## src/rtl/multi_debouncer.sv

```systemverilog
// N-channel debouncer: synchroniser, stability counter, registered level and rise/fall pulses per channel.
// Optional sticky rise flags are built only when MULTI_DEBOUNCER_IRQ_EN is defined.
module multi_debouncer #(
    parameter int N_CH          = 4,
    parameter int SYNC_STAGES   = 2,
    parameter int STABLE_CYCLES = 4
) (
    input  logic            clk,
    input  logic            reset_n,
    input  logic [N_CH-1:0] sig,
    input  logic [N_CH-1:0] ch_en,
    output logic [N_CH-1:0] level,
    output logic [N_CH-1:0] rise,
    output logic [N_CH-1:0] fall,
    output logic [N_CH-1:0] irq_pending,
    input  logic [N_CH-1:0] irq_clr
);

    localparam int CNT_W = $clog2(STABLE_CYCLES + 1);
    localparam logic [CNT_W-1:0] CNT_LAST = CNT_W'(STABLE_CYCLES - 1);
    localparam logic [CNT_W-1:0] CNT_ONE  = CNT_W'(1);

    // Synchroniser chain stored stage-major: sync_q[s][ch].
    logic [N_CH-1:0]  sync_q [SYNC_STAGES];
    logic [N_CH-1:0]  sync_d [SYNC_STAGES];
    logic [N_CH-1:0]  sync_val;

    logic [CNT_W-1:0] cnt_q [N_CH];
    logic [CNT_W-1:0] cnt_d [N_CH];
    logic [N_CH-1:0]  level_q, level_d;
    logic [N_CH-1:0]  rise_q, rise_d;
    logic [N_CH-1:0]  fall_q, fall_d;

    always_comb begin
        for (int s = 0; s < SYNC_STAGES; s++) begin
            sync_d[s] = (s == 0) ? sig : sync_q[(s == 0) ? 0 : s - 1];
        end
    end

    assign sync_val = sync_q[SYNC_STAGES-1];

    // A new value is accepted on the edge where it has been seen STABLE_CYCLES times in a row.
    always_comb begin
        level_d = level_q;
        rise_d  = '0;
        fall_d  = '0;
        for (int ch = 0; ch < N_CH; ch++) begin
            cnt_d[ch] = cnt_q[ch];
            if (!ch_en[ch]) begin
                cnt_d[ch] = '0;
            end else if (sync_val[ch] == level_q[ch]) begin
                cnt_d[ch] = '0;
            end else if (cnt_q[ch] == CNT_LAST) begin
                cnt_d[ch]   = '0;
                level_d[ch] = sync_val[ch];
                rise_d[ch]  = sync_val[ch];
                fall_d[ch]  = ~sync_val[ch];
            end else begin
                cnt_d[ch] = cnt_q[ch] + CNT_ONE;
            end
        end
    end

    always_ff @(posedge clk) begin
        if (!reset_n) begin
            for (int s = 0; s < SYNC_STAGES; s++) begin
                sync_q[s] <= '0;
            end
            for (int ch = 0; ch < N_CH; ch++) begin
                cnt_q[ch] <= '0;
            end
            level_q <= '0;
            rise_q  <= '0;
            fall_q  <= '0;
        end else begin
            for (int s = 0; s < SYNC_STAGES; s++) begin
                sync_q[s] <= sync_d[s];
            end
            for (int ch = 0; ch < N_CH; ch++) begin
                cnt_q[ch] <= cnt_d[ch];
            end
            level_q <= level_d;
            rise_q  <= rise_d;
            fall_q  <= fall_d;
        end
    end

    assign level = level_q;
    assign rise  = rise_q;
    assign fall  = fall_q;

`ifdef MULTI_DEBOUNCER_IRQ_EN
    logic [N_CH-1:0] irq_q, irq_d;

    // Set on the visible rise pulse; a coinciding clear loses to the set.
    always_comb begin
        irq_d = (irq_q & ~irq_clr) | rise_q;
    end

    always_ff @(posedge clk) begin
        if (!reset_n) begin
            irq_q <= '0;
        end else begin
            irq_q <= irq_d;
        end
    end

    assign irq_pending = irq_q;
`else
    logic unused_irq_clr;
    assign unused_irq_clr = ^irq_clr;
    assign irq_pending    = '0;
`endif

endmodule

```

## config.mk

```make
export PLATFORM = asap7
export DESIGN_NAME = multi_debouncer
export DESIGN_NICKNAME = d
export VERILOG_FILES = /design/src/rtl/multi_debouncer.sv
export SDC_FILE = /design/constraint.sdc
export NUM_CORES = 1
export LEC_CHECK = 0
export CAP_MARGIN = 20
export CORE_UTILIZATION = 60
export CORNER = TC
export CTS_CLUSTER_DIAMETER = 40
export DETAILED_ROUTE_END_ITERATION = 10
export DONT_BUFFER_PORTS = 1
export MAX_ROUTING_LAYER = M5
export PLACE_DENSITY = 0.78
export SLEW_MARGIN = 20
export SYNTH_ARGS = -nofsm -noshare
export SYNTH_HDL_FRONTEND = slang
export SYNTH_SLANG_ARGS = --single-unit
```

## constraint.sdc

```tcl
# times in ps, capacitances in fF
create_clock -name clk -period 200 [get_ports clk]
set_input_delay 20 -clock clk [delete_from_list [all_inputs] [get_ports clk]]
set_output_delay 20 -clock clk [all_outputs]
set_load 5 [all_outputs]
```

## asap7_excerpts/config.mk

```make
# From asap7/config.mk (excerpt)
# The design's config.mk overrides what is set with ?=.
export DONT_USE_CELLS          = *x1p*_ASAP7* *xp*_ASAP7*
export DONT_USE_CELLS          += SDF* ICG*
export PLACE_DENSITY ?= 0.60
export MIN_ROUTING_LAYER       ?= M2
export MIN_CLK_ROUTING_LAYER   ?= M4
export MAX_ROUTING_LAYER       ?= M7
```

## asap7_excerpts/tech.lef

```lef
# From asap7/lef/asap7_tech_1x_201209.lef (excerpt)
LAYER M1
  TYPE ROUTING ;
  DIRECTION VERTICAL ;
  PITCH 0.036 ;
  WIDTH 0.018 ;
END M1
LAYER M2
  TYPE ROUTING ;
  DIRECTION HORIZONTAL ;
  WIDTH 0.018 ;
  PITCH 0.045 0.036 ;
END M2
LAYER M3
  TYPE ROUTING ;
  DIRECTION VERTICAL ;
  PITCH 0.036 ;
  WIDTH 0.018 ;
END M3
LAYER M4
  TYPE ROUTING ;
  DIRECTION HORIZONTAL ;
  PITCH 0.048 ;
  WIDTH 0.024 ;
END M4
LAYER M5
  TYPE ROUTING ;
  DIRECTION VERTICAL ;
  PITCH 0.048 ;
  WIDTH 0.024 ;
END M5
LAYER M6
  TYPE ROUTING ;
  DIRECTION HORIZONTAL ;
  PITCH 0.064 ;
  WIDTH 0.032 ;
END M6
LAYER M7
  TYPE ROUTING ;
  DIRECTION VERTICAL ;
  PITCH 0.064 ;
  WIDTH 0.032 ;
  TYPE ROUTING ;
  DIRECTION VERTICAL ;
END M7
# From asap7/lef/asap7sc7p5t_28_R_1x_220121a.lef (excerpt)
SITE asap7sc7p5t
  CLASS CORE ;
  SIZE 0.054 BY 0.270 ;
END asap7sc7p5t
```

## asap7_excerpts/setRC.tcl

```tcl
# From asap7/setRC.tcl (excerpt)
# Resistance in kohm and capacitance in fF, per um of wire. Final timing uses extracted values instead.
set_layer_rc -layer M2 -resistance 4.62311E-02 -capacitance 1.84542E-01
set_layer_rc -layer M3 -resistance 3.63251E-02 -capacitance 1.53955E-01
set_layer_rc -layer M4 -resistance 2.03083E-02 -capacitance 1.89434E-01
set_layer_rc -layer M5 -resistance 1.93005E-02 -capacitance 1.71593E-01
set_layer_rc -layer M6 -resistance 1.18619E-02 -capacitance 1.76146E-01
set_layer_rc -layer M7 -resistance 1.25311E-02 -capacitance 1.47030E-01
set_wire_rc -signal -resistance 3.23151E-02 -capacitance 1.73323E-01
set_wire_rc -clock -resistance 5.13971E-02 -capacitance 1.44549E-01
```

## asap7_excerpts/cells.lib

```liberty
/* Parts of the Liberty data used for synthesis and timing (excerpt, values as in the source). It
   holds, for a selection of cell families, the type with the most total area after synthesis. Some
   cells of the worst setup path after synthesis are included. Some of that path's arcs have their
   delay table, in full. Where several tables fit an arc's edges, the slowest sets its delay; tables
   that set no delay on this path are left out. Further tables are examples, with their first few
   index points only. Units and nominal conditions, the same in each file, are given once. Other
   cells, attributes and tables are omitted. */
/* asap7/lib/NLDM/asap7sc7p5t_INVBUF_RVT_TT_nldm_220122.lib.gz */
library (asap7sc7p5t_INVBUF_RVT_TT_nldm_211120) {
  delay_model : table_lookup;
  capacitive_load_unit (1,ff);
  leakage_power_unit : "1pW";
  time_unit : "1ps";
  voltage_unit : "1V";
  nom_temperature : 25;
  nom_voltage : 0.7;
  operating_conditions (PVT_0P7V_25C) {
    process : 1;
    temperature : 25;
    voltage : 0.7;
  }
  cell (INVx1_ASAP7_75t_R) {
    area : 0.04374;
    leakage_power () {
      value : 51.1588;
    }
    pin (Y) {
      direction : output;
      function : "!A";
    }
    pin (A) {
      direction : input;
      capacitance : 0.619928;
    }
  }
}
/* asap7/lib/NLDM/asap7sc7p5t_SEQ_RVT_TT_nldm_220123.lib */
library (asap7sc7p5t_SEQ_RVT_TT_nldm_220123) {
  power_lut_template (passive_power_template_7x1) {
    variable_1 : input_transition_time;
  }
  cell (DFFHQNx1_ASAP7_75t_R) {
    area : 0.2916;
    leakage_power () {
      value : 229.737;
    }
    pin (QN) {
      direction : output;
      function : "IQN";
    }
    pin (CLK) {
      direction : input;
      capacitance : 0.474736;
      internal_power () {
        when : "(!D * !QN)";
        fall_power (passive_power_template_7x1) {
          index_1 ("5, 10");
          values ( \
            "0.573837, 0.570405" \
          );
        }
      }
    }
    pin (D) {
      direction : input;
      capacitance : 0.558822;
    }
    ff (IQN,IQNN) {
      clocked_on : "CLK";
      next_state : "!D";
    }
  }
}
/* asap7/lib/NLDM/asap7sc7p5t_SIMPLE_RVT_TT_nldm_211120.lib.gz */
library (asap7sc7p5t_SIMPLE_RVT_TT_nldm_211120) {
  lu_table_template (delay_template_7x7_x1) {
    variable_1 : input_net_transition;
    variable_2 : total_output_net_capacitance;
  }
  power_lut_template (power_template_7x7_x1) {
    variable_1 : input_transition_time;
    variable_2 : total_output_net_capacitance;
  }
  cell (AND2x2_ASAP7_75t_R) {
    area : 0.08748;
    leakage_power () {
      value : 149.786;
    }
    pin (Y) {
      direction : output;
      function : "(A * B)";
      internal_power () {
        related_pin : "B";
        rise_power (power_template_7x7_x1) {
          index_1 ("5, 10, 20");
          index_2 ("1.44, 2.88");
          values ( \
            "0.175097, 0.183024", \
            "0.171715, 0.179555", \
            "0.165623, 0.170173" \
          );
        }
      }
    }
    pin (A) {
      direction : input;
      capacitance : 0.483326;
    }
    pin (B) {
      direction : input;
      capacitance : 0.526322;
    }
  }
  cell (AND4x2_ASAP7_75t_R) {
    area : 0.11664;
    pin (Y) {
      direction : output;
      function : "(A * B * C * D)";
      timing () {
        related_pin : "C";
        timing_sense : positive_unate;
        timing_type : combinational;
        cell_rise (delay_template_7x7_x1) {
          index_1 ("5, 10, 20, 40, 80, 160, 320");
          index_2 ("1.44, 2.88, 5.76, 11.52, 23.04, 46.08, 92.16");
          values ( \
            "35.3745, 40.118, 47.7964, 60.8338, 84.5461, 130.48, 221.766", \
            "36.4583, 41.1861, 48.8631, 61.8993, 85.6117, 131.555, 222.85", \
            "38.2882, 43.0265, 50.7215, 63.7453, 87.4678, 133.407, 224.706", \
            "41.8059, 46.535, 54.1687, 67.2168, 90.9541, 136.886, 228.188", \
            "47.6268, 52.4955, 60.3749, 73.5749, 97.4174, 143.381, 234.701", \
            "56.9291, 62.0109, 70.018, 83.418, 107.527, 153.92, 245.118", \
            "70.0443, 75.5164, 83.9591, 97.5264, 121.728, 168, 259.642" \
          );
        }
      }
    }
    pin (A) {
      direction : input;
      capacitance : 0.594102;
    }
    pin (B) {
      direction : input;
      capacitance : 0.551155;
    }
    pin (C) {
      direction : input;
      capacitance : 0.548683;
    }
    pin (D) {
      direction : input;
      capacitance : 0.565816;
    }
  }
  cell (XOR2x1_ASAP7_75t_R) {
    area : 0.17496;
    pin (Y) {
      direction : output;
      function : "(A * !B) + (!A * B)";
      timing () {
        related_pin : "A";
        timing_sense : positive_unate;
        timing_type : combinational;
        when : "!B";
        cell_rise (delay_template_7x7_x1) {
          index_1 ("5, 10, 20, 40, 80, 160, 320");
          index_2 ("0.72, 1.44, 2.88, 5.76, 11.52, 23.04, 46.08");
          values ( \
            "17.1895, 20.3423, 26.214, 37.6101, 60.0276, 104.582, 193.572", \
            "18.8994, 21.9904, 27.8812, 39.2793, 61.7179, 106.311, 195.277", \
            "22.1141, 25.1742, 31.0449, 42.4606, 64.9343, 109.55, 198.549", \
            "26.7859, 29.843, 35.7041, 47.1209, 69.6035, 114.253, 203.295", \
            "33.1497, 36.1852, 41.969, 53.3434, 75.8382, 120.548, 209.591", \
            "41.6368, 44.7842, 50.5575, 61.7864, 84.2202, 128.886, 218.006", \
            "52.1704, 55.5787, 61.457, 72.5935, 94.7628, 139.391, 228.5" \
          );
        }
      }
    }
    pin (A) {
      direction : input;
      capacitance : 1.519;
    }
    pin (B) {
      direction : input;
      capacitance : 1.52258;
    }
  }
}
```

# [After elaboration in Yosys (flattened, before gate mapping)]
# Memory sizes are Yosys's and may differ from the RTL's.
# Index checks and enable logic that the tools add are counted.
[totals] mem_count=2 reg_bits=12 mem_bits_rw=20
[mem_list] memory="cnt_q" depth=4 width=3 rd=4 rd_ports_with_merged_regs=0 write_ports=4 line="28" text="logic [CNT_W-1:0] cnt_q [N_CH];"
[mem_list] memory="sync_q" depth=2 width=4 rd=2 rd_ports_with_merged_regs=0 write_ports=2 line="24" text="logic [N_CH-1:0] sync_q [SYNC_STAGES];"
[classes] reduce_logical=8 n_mux=20 eq_ne=8 addsub=4 bitwise_logic=23
[ops] cell="3-bit 2-to-1 mux" count=16
[ops] cell="1-bit NOT" count=17
[ops] cell="4-bit OR reduction" count=4
[ops] cell="3-bit by 1-bit adder with 3-bit output (second input constant)" count=4
[ops] cell="3-bit by 2-bit == test with 1-bit output (second input constant)" count=4
[ops] cell="3-bit AND reduction" count=4
[ops] cell="4-bit 2-to-1 mux" count=2
[ops] cell="1-bit OR" count=6
[ops] cell="1-bit == test" count=4
[ops] cell="1-bit 2-to-1 mux" count=2

# [Depth between registers and ports, before layout]
# An unclocked memory read counts as a cell.
[logic_depth] ltp_word=6 depth_mapped=3

# [Worst setup path before layout]
# No wires, ideal clock.
[synth_timing] kind="register to register" from="mem sync_q[1][3] (netlist: sync_q[0][7])" to="reg fall_q[3] (netlist: fall[3])" stages_incl_launch_ff=4 setup_time_ps=20.5 arrival_ps=155.6 path_buffers=0 setup_slack_ps=23.9 cell_sequence="DFFHQNx1 > XOR2x1 > AND3x2 > AND4x2"
[synth_lines] item="start, declared" line="24"
[synth_lines] item="end signal, assigned" line="84" text="fall_q <= fall_d;"
[synth_lines] item="end, declared" line="32" text="logic [N_CH-1:0] fall_q, fall_d;"

# [Use of the excerpt's cells after synthesis]
[synth_cell_usage] cell="DFFHQNx1" count=32 area_um2=9.331
[synth_cell_usage] cell="AND2x2" count=12 area_um2=1.050
[synth_cell_usage] cell="INVx1" count=23 area_um2=1.006
[synth_cell_usage] cell="AND4x2" count=7 area_um2=0.816
[synth_cell_usage] cell="XOR2x1" count=3 area_um2=0.525
[synth_cell_usage] cell="types not in the excerpt (13)" count=42 area_um2=4.491
[synth_cell_usage] cell="all cells" count=119 area_um2=17.219

# [Worst setup path after synthesis, arc by arc]
# No wires, ideal clock.
[synth_path_start] kind="register to register" launch_clk_at_ps=0.0
[synth_arcs] cell="DFFHQNx1" arc="CLK to QN" edge_in_out="rise to rise" input_slew_ps=0.0 load_cap_fF=3.33 arc_delay_ps=60.0
[synth_arcs] cell="XOR2x1" arc="A to Y" edge_in_out="rise to rise" input_slew_ps=40.8 load_cap_fF=0.58 arc_delay_ps=26.3
[synth_arcs] cell="AND3x2" arc="C to Y" edge_in_out="rise to rise" input_slew_ps=18.0 load_cap_fF=2.50 arc_delay_ps=34.0
[synth_arcs] cell="AND4x2" arc="C to Y" edge_in_out="rise to rise" input_slew_ps=19.2 load_cap_fF=0.56 arc_delay_ps=35.2
[synth_capture] arrival_ps=155.6 required_ps=179.5 setup_slack_ps=23.9

==> flow_metrics.py <==
metrics = {
    "clock_tree": {
        "cts_sinks": 32,
        "cts_buffers": 5,
        "hold_buffers": 14,
        "clock_latency_ps": 50,
        "cts_resized": 0,
        "clockBufferDepth": 2,
        "cts_setup_buffers": 0,
        "clk_pin_slew_worst_paths_ps": 28,
        "clockRootBuffer": "BUFx2",
        "htreeDepth": 2,
        "cts_tree": "built",
    },
    "timing": {
        "rsz0062_at_grt": "false",
        "fin_ws_ps": 9.867,
        "finalHoldViolCount": 0,
        "fin_setup_tns_ps": 0,
        "maxSlewViolCount": 0,
        "fmax_mhz": 5259,
        "finalCritPeriodShare_pct": 95.07,
        "worst_pin_slew_ps": 77.05,
        "relSlewSlack_pct": 75.92,
        "whs_ps": 5.779,
        "fin_crit_ps": 190.1,
        "clock_skew_ps": 3.365,
        "setup_violations": 0,
    },
    "final_layout": {
        "n_fill_cell": 151,
        "num_antenna_cells": 0,
        "regArea_um2": 9.331,
        "finalNonFillerCells": 182,
        "area_growth_pct": 16.77,
        "nets": 157,
        "multi_input_area_um2": 6.474,
        "fin_util_pct": 74.06,
        "stdcell_area_um2": 20.11,
        "drive_gt1_share_pct": 40.28,
    },
    "floorplan": {
        "dieArea_um2": 54.13,
        "rows": 19,
        "initial_core_util_pct": 63.43,
        "die_width_um": 7.357,
        "io-pin-count": 30,
        "die_y_um": 7.357,
        "core_area_um2": 27.15,
    },
    "global_routing": {
        "grt_pass1_wl_um": 406,
        "grt_pass1_vias": 1002,
        "grt_start_max_net_pins": 15,
        "grtUsageTotal_pct": 8.193,
        "overflow": 0,
    },
    "worst_setup_path": {
        "path_max_fanout": 4,
        "worst-r2r-setup-slack_ps": 10,
        "path_class": "flip-flop to flip-flop",
        "cp.required_ps": 239,
        "crit_family": "flip-flops",
        "end_kind": "flip-flop",
        "worstPathCellList": "XOR2x2 > AND2x2 > AND3x1 > BUFx2",
        "path_buf_inv": 1,
        "slowest_delay_ps": 70,
        "critical_path_arrival_ps": 229,
        "cp_slowest_cell": "DFFHQNx1",
        "worst_setup_path_start_kind": "flip-flop",
    },
    "place": {
        "placed_cell_area_um2": 18.09,
        "numPlacedInstances": 155,
        "place_congestion": 0.5101,
        "dp_hpwl_um": 170.2,
        "numPortBuffers": 0,
        "pre_cts_slack_ps": 17.63,
    },
    "power_and_ir_drop": {
        "p_total_mw": 0.3135,
        "p_leak_nw": 16.44,
        "powerDensity_nw_per_um2": 15590,
        "peakVddDrop_mv": 7.875,
    },
    "route": {
        "wire_per_inst_um": 1.291,
        "via_count": 971,
        "drt_first_pass_iters": 2,
        "final_antenna_net_count": 0,
        "drc_errors": 0,
        "drtIter0Drc": 16,
        "totalWireLength_um": 235,
        "vias_per_cell": 5.335,
    },
    "yosys": {
        "syn_avg_cell_area_um2": 0.1447,
        "yosys_warnings": 1,
        "synthCells": 119,
        "synth_area_leaders": "DFFHQNx1, AND2x2, INVx1, AND4x2, XOR2x2",
        "post-synth-top-area-fraction_pct": 54.19,
        "synthDistinctLibCells": 18,
        "syn_area_um2": 17.22,
        "ys_seq_area_share_pct": 54.19,
        "synth_seq_cells": 32,
        "synth_area_leader_cell": "DFFHQNx1",
    },
    "flow_run": {
        "maxCapViolations": 0,
    },
    "run_status": {
        "status": "finished, final reports clean",
    },
    "worst_hold_path": {
        "hold_path.class": "input pin to flip-flop",
    },
}
[cells in the final DEF (no fill, tap or decap), drive strengths merged]
cell and n:
OR4 3, AND5 2, AOI211 3, NOR2 9
INV 23, TIELO 4, AND2 12, AND4 9
XOR2 8, OA211 3, BUF 27, OA21 1
AOI21 1, DFFHQN 32, AND3 7
[worst reg2reg max path, stage delays in order, from the launching register on]
cell	delay (ps)
DFFHQNx1	70
XOR2x2	44
AND2x2	23
AND3x1	24
BUFx2	18
[final timing paths]
| check | from | to | cells after the start |
|---|---|---|---|
| setup reg to reg | level[0] | cnt_q[0][1] | 4 |
| setup / recovery | level[0] | cnt_q[0][1] | 4 |
| hold reg to reg | sync_q[0][1] | sync_q[0][5] | 1 |
| hold / removal | ch_en[0] | cnt_q[0][2] | 3 |
[cell type report]
type	count	share of cell area, %
tie	4	0.8702
tap	38	5.511
clock buffer	8	3.118
multi-input combinational	58	32.20
inverter	23	5.004
sequential	32	46.41
timing repair buffer	19	6.889
[synth_stat cells]
cell      count
DFFHQNx1     32
TIELOx1       1
AND2x2       12
BUFx2         5
AOI21x1       1
AND5x1        2
NOR2x1        9
XOR2x1        3
AND3x2        3
XOR2x2        5
OA21x2        1
AND4x1        2
INVx1        23
AOI211x1      3
AND3x1        4
OR4x1         3
OA211x2       3
AND4x2        7
[flip-flops by register name (all words and copies together), names as in the netlist]
signal / flops
cnt_q: 12
sync_q: 8
fall: 4
level: 4
rise: 4
[per-layer routing]
| layer | wire [um] | track usage, % | vias to the layer above |
|---|---|---|---|
| M1 | - | - | 418 |
| M2 | 84 | 10.54 | 495 |
| M3 | 112 | 12.49 | 40 |
| M4 | 24 | 4.509 | 18 |
| M5 | 14 | 3.539 | 0 |
| M6 | 0 | - | 0 |
| M7 | 0 | - | - |
[cells by family after synthesis]
group                     Yosys count  share of synthesized area, %
DFF                                32                         54.19
AOI/OAI and AO/OA                   8                         6.351
and+or+nand+nor                    42                         23.54
other                               1                        0.2540
xor gates and xnor gates            8                         7.705
buffers and inverters              28                         7.959
[power breakdown]
| part | internal, mW | switching (mW) | total [mW] | leakage, nW |
|---|---|---|---|---|
| Sequential | 0.190 | 0.00236 | 0.193 | 7.06 |
| Combinational | 0.00855 | 0.00903 | 0.0176 | 8.76 |
| Clock | 0.0441 | 0.0593 | 0.103 | 0.614 |
| Total | 0.243 | 0.0707 | 0.314 | 16.4 |
(Power assumes the default switching activity.)
